File: config.mk
export PLATFORM = asap7
export DESIGN_NAME = control_sequencer
export DESIGN_NICKNAME = d
export VERILOG_FILES = /design/src/rtl/control_sequencer.sv
export SDC_FILE = /design/constraint.sdc
export NUM_CORES = 1
export LEC_CHECK = 0
export BUFFER_PORTS_ARGS = -buffer_cell BUFx2_ASAP7_75t_R
export CORE_ASPECT_RATIO = 2
export CORE_MARGIN = 0.5
export CORE_UTILIZATION = 49
export CORNER = BC
export CTS_CLUSTER_SIZE = 30
export DETAILED_ROUTE_END_ITERATION = 16
export PLACE_DENSITY = 0.81
export SLEW_MARGIN = 40
export SYNTH_ARGS = -nofsm -noshare
export SYNTH_HDL_FRONTEND = slang
export SYNTH_SLANG_ARGS = --single-unit
File: constraint.sdc
# times in ps, capacitances in fF
create_clock -name clock -period 230 [get_ports clock]
set_input_delay 11.5 -clock clock [delete_from_list [all_inputs] [get_ports clock]]
set_output_delay 11.5 -clock clock [all_outputs]
set_load 1 [all_outputs]
File: src/rtl/control_sequencer.sv
// rtl/control_sequencer.sv - hardwired Mini-SRC control unit: fetch T0-T2, execute T3-T6
module control_sequencer #(
    parameter bit MEM_WAIT_EN = 1'b1,
    parameter int COUNT_W     = 16
) (
    input  logic               clock,
    input  logic               clear,
    input  logic               run,
    input  logic               mem_ready,
    input  logic [31:0]        IR,
    output logic [15:0]        Rin,
    output logic [15:0]        Rout,
    output logic               PCout,
    output logic               PCin,
    output logic               IncPC,
    output logic               MARin,
    output logic               MDRin,
    output logic               MDRout,
    output logic               Read,
    output logic               IRin,
    output logic               Yin,
    output logic               Zin,
    output logic               Zlowout,
    output logic               Zhighout,
    output logic               LOin,
    output logic               HIin,
    output logic [4:0]         ALU_Control,
    output logic               done,
    output logic               illegal,
    output logic [COUNT_W-1:0] instr_count,
    output logic [3:0]         state
);

    typedef enum logic [3:0] {
        IDLE = 4'd0,
        T0   = 4'd1,
        T1   = 4'd2,
        T2   = 4'd3,
        T3   = 4'd4,
        T4   = 4'd5,
        T5   = 4'd6,
        T6   = 4'd7
    } state_t;

    state_t cur_state;
    state_t nxt_state;

    logic [4:0] opcode;
    logic [3:0] ra;
    logic [3:0] rb;
    logic [3:0] rc;
    logic       is_bin;
    logic       is_md;
    logic       is_un;
    logic       unused_ir;

    // IR is decoded live; the datapath keeps it stable from T2 onward
    assign opcode    = IR[31:27];
    assign ra        = IR[26:23];
    assign rb        = IR[22:19];
    assign rc        = IR[18:15];
    assign unused_ir = ^IR[14:0];

    assign is_bin = (opcode <= 5'd8);
    assign is_md  = (opcode == 5'd15) || (opcode == 5'd16);
    assign is_un  = (opcode == 5'd17) || (opcode == 5'd18);

    assign state = cur_state;

    // state register; clear aborts any instruction in flight
    always_ff @(posedge clock or posedge clear) begin
        if (clear) begin
            cur_state <= IDLE;
        end else begin
            cur_state <= nxt_state;
        end
    end

    // sticky flag raised when T2 sees an opcode outside the supported classes
    always_ff @(posedge clock or posedge clear) begin
        if (clear) begin
            illegal <= 1'b0;
        end else if (cur_state == T2 && !(is_bin || is_md || is_un)) begin
            illegal <= 1'b1;
        end
    end

    // retired-instruction counter, bumped on leaving the done state, wraps naturally
    always_ff @(posedge clock or posedge clear) begin
        if (clear) begin
            instr_count <= '0;
        end else if (done) begin
            instr_count <= instr_count + {{(COUNT_W-1){1'b0}}, 1'b1};
        end
    end

    // next-state sequencing; illegal opcodes skip execution entirely
    always_comb begin
        nxt_state = cur_state;
        case (cur_state)
            IDLE: nxt_state = run ? T0 : IDLE;
            T0:   nxt_state = T1;
            T1:   nxt_state = (mem_ready || !MEM_WAIT_EN) ? T2 : T1;
            T2: begin
                if (is_bin || is_md) begin
                    nxt_state = T3;
                end else if (is_un) begin
                    nxt_state = T4;
                end else begin
                    nxt_state = run ? T0 : IDLE;
                end
            end
            T3:   nxt_state = T4;
            T4:   nxt_state = T5;
            T5:   nxt_state = is_md ? T6 : (run ? T0 : IDLE);
            T6:   nxt_state = run ? T0 : IDLE;
            default: nxt_state = IDLE;
        endcase
    end

    // control decode from present state and IR; everything idles low
    always_comb begin
        Rin         = 16'd0;
        Rout        = 16'd0;
        PCout       = 1'b0;
        PCin        = 1'b0;
        IncPC       = 1'b0;
        MARin       = 1'b0;
        MDRin       = 1'b0;
        MDRout      = 1'b0;
        Read        = 1'b0;
        IRin        = 1'b0;
        Yin         = 1'b0;
        Zin         = 1'b0;
        Zlowout     = 1'b0;
        Zhighout    = 1'b0;
        LOin        = 1'b0;
        HIin        = 1'b0;
        ALU_Control = 5'd0;
        done        = 1'b0;
        case (cur_state)
            T0: begin
                PCout = 1'b1;
                MARin = 1'b1;
                IncPC = 1'b1;
                Zin   = 1'b1;
            end
            T1: begin
                Zlowout = 1'b1;
                PCin    = 1'b1;
                Read    = 1'b1;
                MDRin   = 1'b1;
            end
            T2: begin
                MDRout = 1'b1;
                IRin   = 1'b1;
            end
            T3: begin
                Yin  = 1'b1;
                Rout = is_md ? (16'd1 << ra) : (16'd1 << rb);
            end
            T4: begin
                Zin         = 1'b1;
                ALU_Control = opcode;
                Rout        = is_bin ? (16'd1 << rc) : (16'd1 << rb);
            end
            T5: begin
                Zlowout = 1'b1;
                if (is_md) begin
                    LOin = 1'b1;
                end else begin
                    Rin  = 16'd1 << ra;
                    done = 1'b1;
                end
            end
            T6: begin
                Zhighout = 1'b1;
                HIin     = 1'b1;
                done     = 1'b1;
            end
            default: begin
            end
        endcase
    end

endmodule

Yosys cells after proc, flatten, opt, wreduce, memory -nomap -nowiden
Index checks and enable logic that the tools add are counted.
Operators by class
  add/sub/neg operators: 1
  multiply operators: 0
  div/mod/pow operators: 0
  magnitude comparators: 1
  equal/unequal tests: 11
  shifts and indexed selects: 3
  mux-type cells: 23
  bitwise operators: 0
  reductions and logical operators: 10
Operators with widths (number)
  16-bit 2-to-1 mux: 4
  1-bit by 4-bit left shift with 16-bit output, first input constant: 3
  16-bit one-hot mux with 2 select lines: 1
  4-bit one-hot mux with 7 select lines: 1
  16-bit by 1-bit adder with 16-bit output, second input constant: 1
  4-bit by 3-bit == test with 1-bit output, second input constant: 4
  5-bit == test, second input constant: 3
  1-bit 2-to-1 mux: 12
  4-bit by 2-bit == test with 1-bit output, second input constant: 2
  3-bit 2-to-1 mux: 2
  2-bit OR reduction: 3
  5-bit by 4-bit == test with 1-bit output, second input constant: 1
  5-bit by 4-bit less-or-equal comparator with 1-bit output, second input constant: 1
  5-bit 2-to-1 mux: 1
  4-bit by 1-bit == test with 1-bit output, second input constant: 1
  4-bit zero test: 1
  1-bit logical OR: 4
  4-bit 2-to-1 mux: 1
  1-bit one-hot mux with 2 select lines: 1
  1-bit logical AND: 1
  1-bit zero test: 1
Storage, ports and cells
  register bits: 21
  bits in latches: 0
  RAM bits: 0
  memory bits (read-only): 0
  output and inout port bits: 73
  word-level logic and storage cells: 52
  memories kept: 0

Longest topological paths before layout
Gate-level depths: netlist (run 1).
  depth in word-level cells: 6
  depth in mapped cells: 8
  gate-level depth less buffers: 6

Worst setup path after synthesis (run 1)
Ideal clock, no wire load.
  kind: reg-to-reg
  start: reg cur_state[1] (netlist: state[1])
  end: reg instr_count[8]
  setup time: 14.7 ps
  arrival time: 176.1 ps
  data required time: 215.3 ps
  slack: 39.3 ps
  stages on the path, launching flop included: 7
  clock period less this slack: 190.7 ps
  cell sequence: DFFASRHQNx1 BUFx3 OR3x1 OA31x2 OR2x2 OR4x1 XNOR2x2
Between the ends
  word-level cells in the longest chain between the ends: 2
Ends and longest elaborated chain
  start: declaration: RTL line 45  | state_t cur_state;
  start signal: assignment: RTL line 75  | cur_state <= nxt_state;
  4-bit by 3-bit == test with 1-bit output: RTL line 141  | case (cur_state)
  1-bit one-hot mux with 2 select lines (*): RTL line 141
  end signal: assignment: RTL line 93  | instr_count <= instr_count + {{(COUNT_W-1){1'b0}}, 1'b1};
  end: declaration: RTL line 30  | output logic [COUNT_W-1:0] instr_count,
Mark *: on every way between the ends. The rest lies on a longest branch, timed or not.
A chain may end at the register's enable or synchronous reset.

Worst setup path in the final report (run 1)
  start: reg cur_state[1] (netlist: state[1])
  end: out Rout[13]
Between the ends
  word-level cells in the longest chain between the ends: 2
Ends and longest elaborated chain
  4-bit by 3-bit == test with 1-bit output: RTL line 141
  16-bit one-hot mux with 2 select lines (*): RTL line 141
  end: declaration: RTL line 12  | output logic [15:0] Rout,
Marks and branches as above.

==> flow_metrics.tcl, run 1 <==
set metrics [dict create \
    p_leak_uw 0.0264 \
    design_area_um2 41.4 \
    clk_pin_slew_ps 16 \
    m3_length_um 351 \
    num_antenna_cells 0 \
    die_h_um 12.5 \
    rsz0062_at_grt "no" \
    hold_path.class "in2async" \
    drc 0 \
    grt_usage_pct 9.92 \
    critical_path_required_ps 219 \
    skew_ps 2.03 \
    reg2reg_slack_ps 16 \
    wl_m4_um 85 \
    r2r-start "state[2]" \
    power.share.switching_pct 39.0 \
    seqPwrFrac_pct 30.1 \
    dp_slack_ps 22.8 \
    antenna_left 0 \
    fin_hold_ws_ps -1.06 \
    gp_congestion 0.518 \
    worstSetupEndpointType "primary output" \
    critPathCapture "Rout[13]" \
    num_rows 42 \
    ys_warn_count 1 \
    synth_top_cell_by_area "DFFASRHQNx1" \
    crit_fanout 13 \
    htreeDepth 1 \
    finalHoldViolations 5 \
    max_stage_delay_ps 57 \
    critPathKind "reg2out" \
    internal_power_uw 474 \
    yosysTopAreaCellShare_pct 23.5 \
    critical_path_arrival_ps 204 \
    dieArea_um2 84.1 \
    cp_slowest_cell "DFFASRHQNx1" \
    dpl.hpwl_um 576 \
    post-route-period-util_pct 93.9 \
    drv_slew 0 \
    core_area_um2 64.3 \
    ir_drop_uv 15100 \
    cts_root_buf "BUFx4" \
    worst_skew_pair.late_latency_ps 39 \
    comb_power_share_pct 58.3 \
    grt_pass1_vias 2666 \
    timing.fmax_mhz 4630 \
    grt_pass1_wl_mm 1.13 \
    synth_ff_type "DFFASRHQNx1" \
    cts.sinks 20 \
    cts_tree "done" \
    startpoint_type "flop" \
    violations "hold timing" \
    wire_per_inst_um 1.48 \
    io_pins 109 \
    synth_cell_types 29 \
    area_growth_pct 28.4 \
    syn_area_um2 32.3 \
    setup_violations 0 \
    period_needed_ps 216 \
    cts-buffers-inserted 3 \
    yosysSeqAreaShare_pct 23.5 \
    status "finished with violations" \
    drt_pre_antenna_iters 3 \
    tns_ps 0 \
    grt_max_degree 21 \
    dr.first_iter.drc_count 62 \
    p_sw_uw 304 \
    drt_wl_total_um 708 \
    die_w_um 6.74 \
    clockBufferDepth 2 \
    path_cells "BUFx3, AND3x1, BUFx3, AO32x1, BUFx2" \
    synth_area_leaders "DFFASRHQNx1 23%, AND3x1 13%, AO21x1 9.8%" \
    drv_cap 0 \
    wl_m2_um 252 \
    fin_nets 430 \
    port_buffers 92 \
    async_flop_share_pct 100 \
    relSlewSlack_pct 61.8 \
    num_vias 3054 \
    clkPwrFrac_pct 11.6 \
    p_per_area_mw_per_mm2 18800 \
    worstRegToRegCells 7 \
    fin_util_pct 64.4 \
    viasPerCell 6.40 \
    crit_start "state[1]" \
    synth_seq_cells 20 \
    worst_path_most_repeated_cell "BUFx3" \
    reg2reg_to "instr_count[12]" \
    grt_overflow 0 \
    initial_core_util_pct 50.2 \
    avgSynthCellArea_um2 0.109 \
    dr.max_layer_used "M5" \
    setup_slack_ps 14.1 \
    dpl_cell_area_um2 40.6 \
    tightest_slew_ps 122 \
    syn-instance-count 296 \
    drive_above_1_share_pct 41.0 \
]
metrics by stage:
stage | power [uW] | cells
2_1_floorplan | 559 | 315
4_1_cts | 767 | 475
6_report | 778 | 477
3_5_place_dp | 677 | 470
5_1_grt | 804 | 477
3_3_place_gp | 671 | 470
worst max-delay path, delay by kind of cell, from the launching register on:
kind | cells | cell delay [ps]
AND/OR/NAND/NOR | 1 | 25
flip-flops | 1 | 57
buffers and inverters | 3 | 59
AO/OA/AOI/OAI | 1 | 22
cell usage after synthesis (7+ instances only):
library cell  number
AO32x1            13
AND3x1            49
OR2x2              7
DFFASRHQNx1       20
INVx1             36
BUFx2             19
AND4x1            12
NOR2x1            14
AND2x2            31
AO21x1            36
XNOR2x2           10
OR3x1             14
flip-flops by register name, summed over array words and instances, names as in the netlist:
name	count
state	3
illegal	1
instr_count	16
worst min path at each step:
| stage | start | to | depth (start not counted) |
|---|---|---|---|
| after global placement | run | state[0] | 2 |
| after global routing | clear | instr_count[13] | 2 |
| after detailed placement | run | state[0] | 2 |
| after floorplan | run | state[0] | 1 |
| after CTS | clear | instr_count[11] | 2 |
| final | clear | instr_count[13] | 2 |
metal layers:
| metal | vias to the layer above | GRT usage (%) |
|---|---|---|
| M7 | - | 0 |
| M6 | 0 | 0 |
| M5 | 0 | 2.15 |
| M4 | 36 | 2.14 |
| M3 | 221 | 20.1 |
| M2 | 1601 | 24.0 |
| M1 | 1196 | - |
cell usage in the layout (no fill, tap or decap):
cell,count
AND5x1,1
INVx1,35
AND2x2,31
INVx2,1
AO21x1,36
BUFx6f,1
AND3x2,1
BUFx8,1
DFFASRHQNx1,20
BUFx4,3
AND3x1,48
AOI21x1,2
AO221x1,2
AO32x1,13
XNOR2x1,3
BUFx3,5
AND4x1,12
TIEHIx1,20
XNOR2x2,10
OR3x1,14
OAI21x1,3
NOR2x1,14
OA211x2,2
TIELOx1,1
OA31x2,1
BUFx2,93
AND5x2,1
OR2x2,7
NAND2x1,1
OR5x1,1
OA21x2,4
OR4x1,6
cell families after synthesis:
logic type,Yosys count,share of synthesized area [%]
xor gates and xnor gates,13,6.59
buffers and inverters,61,11.1
AOI/OAI and AO/OA,63,19.8
DFF,20,23.5
other,2,0.271
and+or+nand+nor,137,38.8
final cells by class:
| cell class | instances | area [um^2] |
|---|---|---|
| Clock buffer | 4 | 0.481 |
| Multi-Input combinational cell | 213 | 21.1 |
| Timing Repair Buffer | 99 | 7.36 |
| Sequential cell | 20 | 7.58 |
| Tap cell | 84 | 2.45 |
| Fill cell | 394 | 22.9 |
| Inverter | 36 | 1.59 |
| Tie cell | 21 | 0.919 |
what timing repair did:
item / in CTS / in global routing
hold endpoints to repair: 1 / 0
hold buffers: 1 / 0
endpoints found under the setup margin: 18 / 12
gates resized for setup: 2 / 0
setup buffers: 0 / 2
pin swaps: 0 / 0
power groups by stage:
stage               clock network (uW)  registers [uW]  logic [uW]
finish                            90.0             234         454
global route                      95.0             237         472
CTS                               90.8             240         436
detailed placement                   0             243         433
global placement                     0             242         429
floorplan                            0             226         334
Power figures use the tool's default switching activity.
==> inputs of run 2 (changes only) <==
--- a/config.mk
+++ b/config.mk
@@ -12,6 +12,7 @@
 export CORNER = BC
 export CTS_CLUSTER_SIZE = 30
 export DETAILED_ROUTE_END_ITERATION = 16
+export GPL_TIMING_DRIVEN = 0
 export PLACE_DENSITY = 0.81
 export SLEW_MARGIN = 40
 export SYNTH_ARGS = -nofsm -noshare
==> flow_metrics.tcl, run 2 (synthesized netlist as in run 1, its figures left out) <==
set metrics [dict create \
    p_leak_uw 0.0273 \
    crit_fanout 10 \
    cts_root_buf "BUFx4" \
    p_per_area_mw_per_mm2 18600 \
    dpl.hpwl_um 585 \
    layout_common_cells "107 x BUFx2, 47 x AND3x1, 36 x AO21x1" \
    drive_above_1_share_pct 43.2 \
    port_buffers 87 \
    drc 0 \
    reg2reg_slack_ps 26 \
    final_common_cell "BUFx2" \
    area_growth_pct 31.7 \
    htreeDepth 1 \
    critical_path_arrival_ps 209 \
    largest_reg_flops 16 \
    num_vias 3054 \
    grt_pass1_wl_mm 1.14 \
    die_w_um 6.74 \
    drv_slew 0 \
    worst_skew_pair.late_latency_ps 38 \
    tightest_slew_ps 120 \
    relSlewSlack_pct 62.5 \
    finalHoldViolations 1 \
    timing.fmax_mhz 4540 \
    r2r-start "state[1]" \
    tns_ps 0 \
    fin_util_pct 66.1 \
    setup_slack_ps 9.66 \
    fin_nets 444 \
    top_register "instr_count" \
    dieArea_um2 84.1 \
    post-route-period-util_pct 95.8 \
    cts-buffers-inserted 3 \
    status "finished with violations" \
    grt_overflow 0 \
    cts_tree "done" \
    violations "hold timing" \
    postCtsSetupBuffers 0 \
    gp_congestion 0.517 \
    n_fill_cell 375 \
    critPathKind "reg2out" \
    num_antenna_cells 0 \
    rsz0062_at_grt "no" \
    io_pins 109 \
    cts.sinks 20 \
    die_h_um 12.5 \
    core_area_um2 64.3 \
    grt_usage_pct 10.1 \
    period_needed_ps 220 \
    viasPerCell 6.22 \
    worstSetupEndpointType "primary output" \
    grt_max_degree 21 \
    worstRegToRegCells 6 \
    critical_path_required_ps 219 \
    drv_cap 0 \
    dp_slack_ps 28.7 \
    fin_hold_ws_ps -0.190 \
    drt_wl_total_um 713 \
    reg2reg_to "instr_count[12]" \
    max_stage_delay_ps 40 \
    startpoint_type "flop" \
    hold_path.class "in2async" \
    path_cells "BUFx3, NOR2x1, AND2x2, AND2x2, BUFx2, AND3x1, BUFx2" \
    setup_violations 0 \
    clk_pin_slew_ps 16 \
    skew_ps 1.73 \
    clockBufferDepth 2 \
    dr.first_iter.drc_count 95 \
    cp_slowest_cell "DFFASRHQNx1" \
    ir_drop_uv 14700 \
    grt_pass1_vias 2668 \
    drt_pre_antenna_iters 4 \
    antenna_left 0 \
    initial_core_util_pct 50.2 \
    num_rows 42 \
    wire_per_inst_um 1.45 \
]
-- run 2: timing repair --
action | in CTS | in global routing
hold buffers | 1 | 0
resized for setup | 3 | 0
hold endpoints to repair | 1 | 0
endpoints found under the setup margin | 7 | 0
-- run 2: area by class of cell --
cell class,count,area [um^2],share of cell area (%)
sequential,20,7.58,17.8
clock buffer,4,0.481,1.13
tie,21,0.919,2.16
buffer,25,2.00,4.70
multi-input combinational,213,21.1,49.6
inverter,36,1.59,3.74
timing repair buffer,88,6.42,15.1
tap,84,2.45,5.76
-- run 2: per-layer routing --
| metal | part of all wire, % | wire [um] | GRT usage (%) |
|---|---|---|---|
| M6 | 0 | 0 | 0 |
| M3 | 49 | 351 | 20.2 |
| M7 | 0 | 0 | 0 |
| M5 | 2.4 | 17 | 1.65 |
| M4 | 11 | 80 | 1.72 |
| M2 | 37 | 264 | 25.8 |
-- run 2: metrics by stage --
step           std cells  area [um^2]  total power [uW]  hold WS [ps]
6_report             491         42.5               790        -0.190
3_5_place_dp         486         41.9               702          32.8
4_1_cts              491         42.5               792          1.01
5_1_grt              491         42.5               818         0.524
3_3_place_gp         486         41.9               697          33.3
2_1_floorplan        315         33.1               559          18.6
-- run 2: critical path: cells and delay by family (launching register included) --
| family | cells | cell delay (ps) |
|---|---|---|
| flops | 1 | 40 |
| simple gates | 4 | 71 |
| buf+inv | 3 | 57 |
-- run 2: where the power goes --
part           switching, uW  total [uW]  internal, uW
Clock                   39.0        89.8          50.8
Sequential              37.7         227           189
Combinational            229         473           244
Total                    306         790           484
-- run 2: worst max-delay path by stage --
stage	start	to	slack, ps	cells past startpoint
final	state[1]	Rin[9]	10	7
after global routing	state[1]	Rin[9]	0.1	7
after CTS	state[1]	Rin[8]	9	7
after detailed placement	state[1]	instr_count[12]	29	6
after global placement	state[1]	instr_count[12]	30	6
after floorplan	state[1]	instr_count[8]	39	6
==> inputs of run 3 (changes only) <==
--- a/config.mk
+++ b/config.mk
@@ -14,6 +14,7 @@
 export DETAILED_ROUTE_END_ITERATION = 16
 export GPL_TIMING_DRIVEN = 0
 export PLACE_DENSITY = 0.81
+export REMOVE_ABC_BUFFERS = 1
 export SLEW_MARGIN = 40
 export SYNTH_ARGS = -nofsm -noshare
 export SYNTH_HDL_FRONTEND = slang
==> flow_metrics.tcl, run 3 (synthesized netlist as in run 1, its figures left out) <==
set metrics [dict create \
    status "finished with violations" \
    violations "hold timing" \
    cts.sinks 20 \
    setup_slack_ps 8.88 \
    layout_common_cells "93 x BUFx2, 47 x AND3x1, 36 x INVx1, 36 x AO21x1, 31 x AND2x2" \
    dpl.cell_count 466 \
    grt_overflow 0 \
    htreeDepth 1 \
    n_fill_cell 371 \
    worst_skew_pair.late_latency_ps 39 \
    antenna_left 0 \
    clockBufferDepth 2 \
    rsz0062_at_grt "no" \
    p_per_area_mw_per_mm2 18900 \
    internal_power_uw 476 \
    dr.first_iter.drc_count 76 \
    grt_max_degree 21 \
    drt_wl_total_um 726 \
    viasPerCell 6.39 \
    area_growth_pct 28.3 \
    period_needed_ps 221 \
    clk_pin_slew_ps 17 \
    fin_cells 476 \
    cts_tree "done" \
    fin_hold_ws_ps -2.11 \
    hold_path.class "in2async" \
    wl_m2_um 242 \
    drive_above_1_share_pct 41.1 \
    num_rows 42 \
    clkPwrFrac_pct 11.5 \
    design_power_total_uw 784 \
    critical_path_arrival_ps 246 \
    grt_pass1_wl_mm 1.14 \
    path_cells "BUFx3, OR3x1, OA31x2, OR3x1, OR4x1, XNOR2x1" \
    grt_usage_pct 10.2 \
    p_leak_uw 0.0263 \
    cts_root_buf "BUFx4" \
    skew_ps 2.11 \
    final_common_cell "BUFx2" \
    core_area_um2 64.3 \
    num_antenna_cells 0 \
    post-route-period-util_pct 96.1 \
    drt_pre_antenna_iters 4 \
    largest_reg_flops 16 \
    gp_congestion 0.554 \
    setup_violations 0 \
    seqPwrFrac_pct 29.8 \
    cts-buffers-inserted 3 \
    cp_slowest_cell "DFFASRHQNx1" \
    die_w_um 6.74 \
    timing.fmax_mhz 4520 \
    top_register "instr_count" \
    tightest_slew_ps 120 \
    grt_pass1_vias 2653 \
    wire_per_inst_um 1.53 \
    dp_slack_ps 4.15 \
    relSlewSlack_pct 62.5 \
    ir_drop_uv 18600 \
    power.share.switching_pct 39.2 \
    drv_cap 0 \
    crit_fanout 7 \
    dieArea_um2 84.1 \
    num_vias 3041 \
    worst_path_most_repeated_cell "OR3x1" \
    p_sw_uw 308 \
    critical_path_required_ps 255 \
    io_pins 109 \
    m3_length_um 364 \
    worstSetupEndpointType "flop" \
    tns_ps 0 \
    critPathKind "reg2reg" \
    startpoint_type "flop" \
    drc 0 \
    wl_m4_um 99 \
    port_buffers 92 \
    dpl.hpwl_um 577 \
    comb_power_share_pct 58.6 \
    finalHoldViolations 2 \
    initial_core_util_pct 50.2 \
    max_stage_delay_ps 55 \
    drv_slew 0 \
    fin_nets 429 \
    die_h_um 12.5 \
]
run 3: layout make-up:
cell class / instances / area, um^2 / area share, %
sequential: 20 / 7.58 / 18.3
tap: 84 / 2.45 / 5.92
multi-input combinational: 213 / 21.1 / 51.0
tie: 21 / 0.919 / 2.22
inverter: 36 / 1.57 / 3.80
timing repair buffer: 98 / 7.28 / 17.6
clock buffer: 4 / 0.481 / 1.16
run 3: power by group through the flow:
stage	clock [uW]	combinational, uW	sequential (uW)
2_1_floorplan	0	271	245
3_3_place_gp	0	408	251
3_5_place_dp	0	413	252
4_1_cts	91.8	425	244
5_1_grt	95.1	480	237
6_report	90.5	460	234
run 3: through the flow:
stage | util [%] | cell area, um^2
2_1_floorplan | - | 31.1
3_3_place_gp | 62.6 | 40.3
3_5_place_dp | 62.6 | 40.3
4_1_cts | 63.7 | 40.9
5_1_grt | 64.4 | 41.4
6_report | 64.4 | 41.4
run 3: path summary, 6_finish.rpt:
check                           cells after the start              end  slack (ps)             from
worst max-delay path                                6  instr_count[12]           9         state[0]
worst min-delay path                                2  instr_count[15]          -2            clear
worst max register to register                      6  instr_count[12]           9         state[0]
worst min register to register                      2  instr_count[15]          42  instr_count[15]
max in group asynchronous                           2   instr_count[5]         211            clear
min in group clock                                  3         state[0]           3        mem_ready
run 3: layer usage:
metal / global-route usage (%) / part of all wire, % / up-vias
M7: 0 / 0 / -
M3: 21.2 / 50 / 233
M6: 0 / 0 / 0
M2: 24.2 / 33 / 1581
M5: 1.95 / 2.8 / 0
M4: 2.45 / 14 / 32
M1: - / - / 1195
run 3: worst max-delay path, delay by kind of cell, from the launching register on:
kind | cells | cell delay, ps
AND/OR/NAND/NOR | 3 | 88
flip-flops | 1 | 55
AO/OA/AOI/OAI | 1 | 29
buffers and inverters | 1 | 22
XOR/XNOR | 1 | 11
run 3: timing repair:
action,4_1_cts,5_1_grt
endpoints found under the setup margin,21,5
gates resized for setup,2,1
pin swaps,0,0
setup buffers,1,4
hold buffers,1,0
hold endpoints to repair,1,0
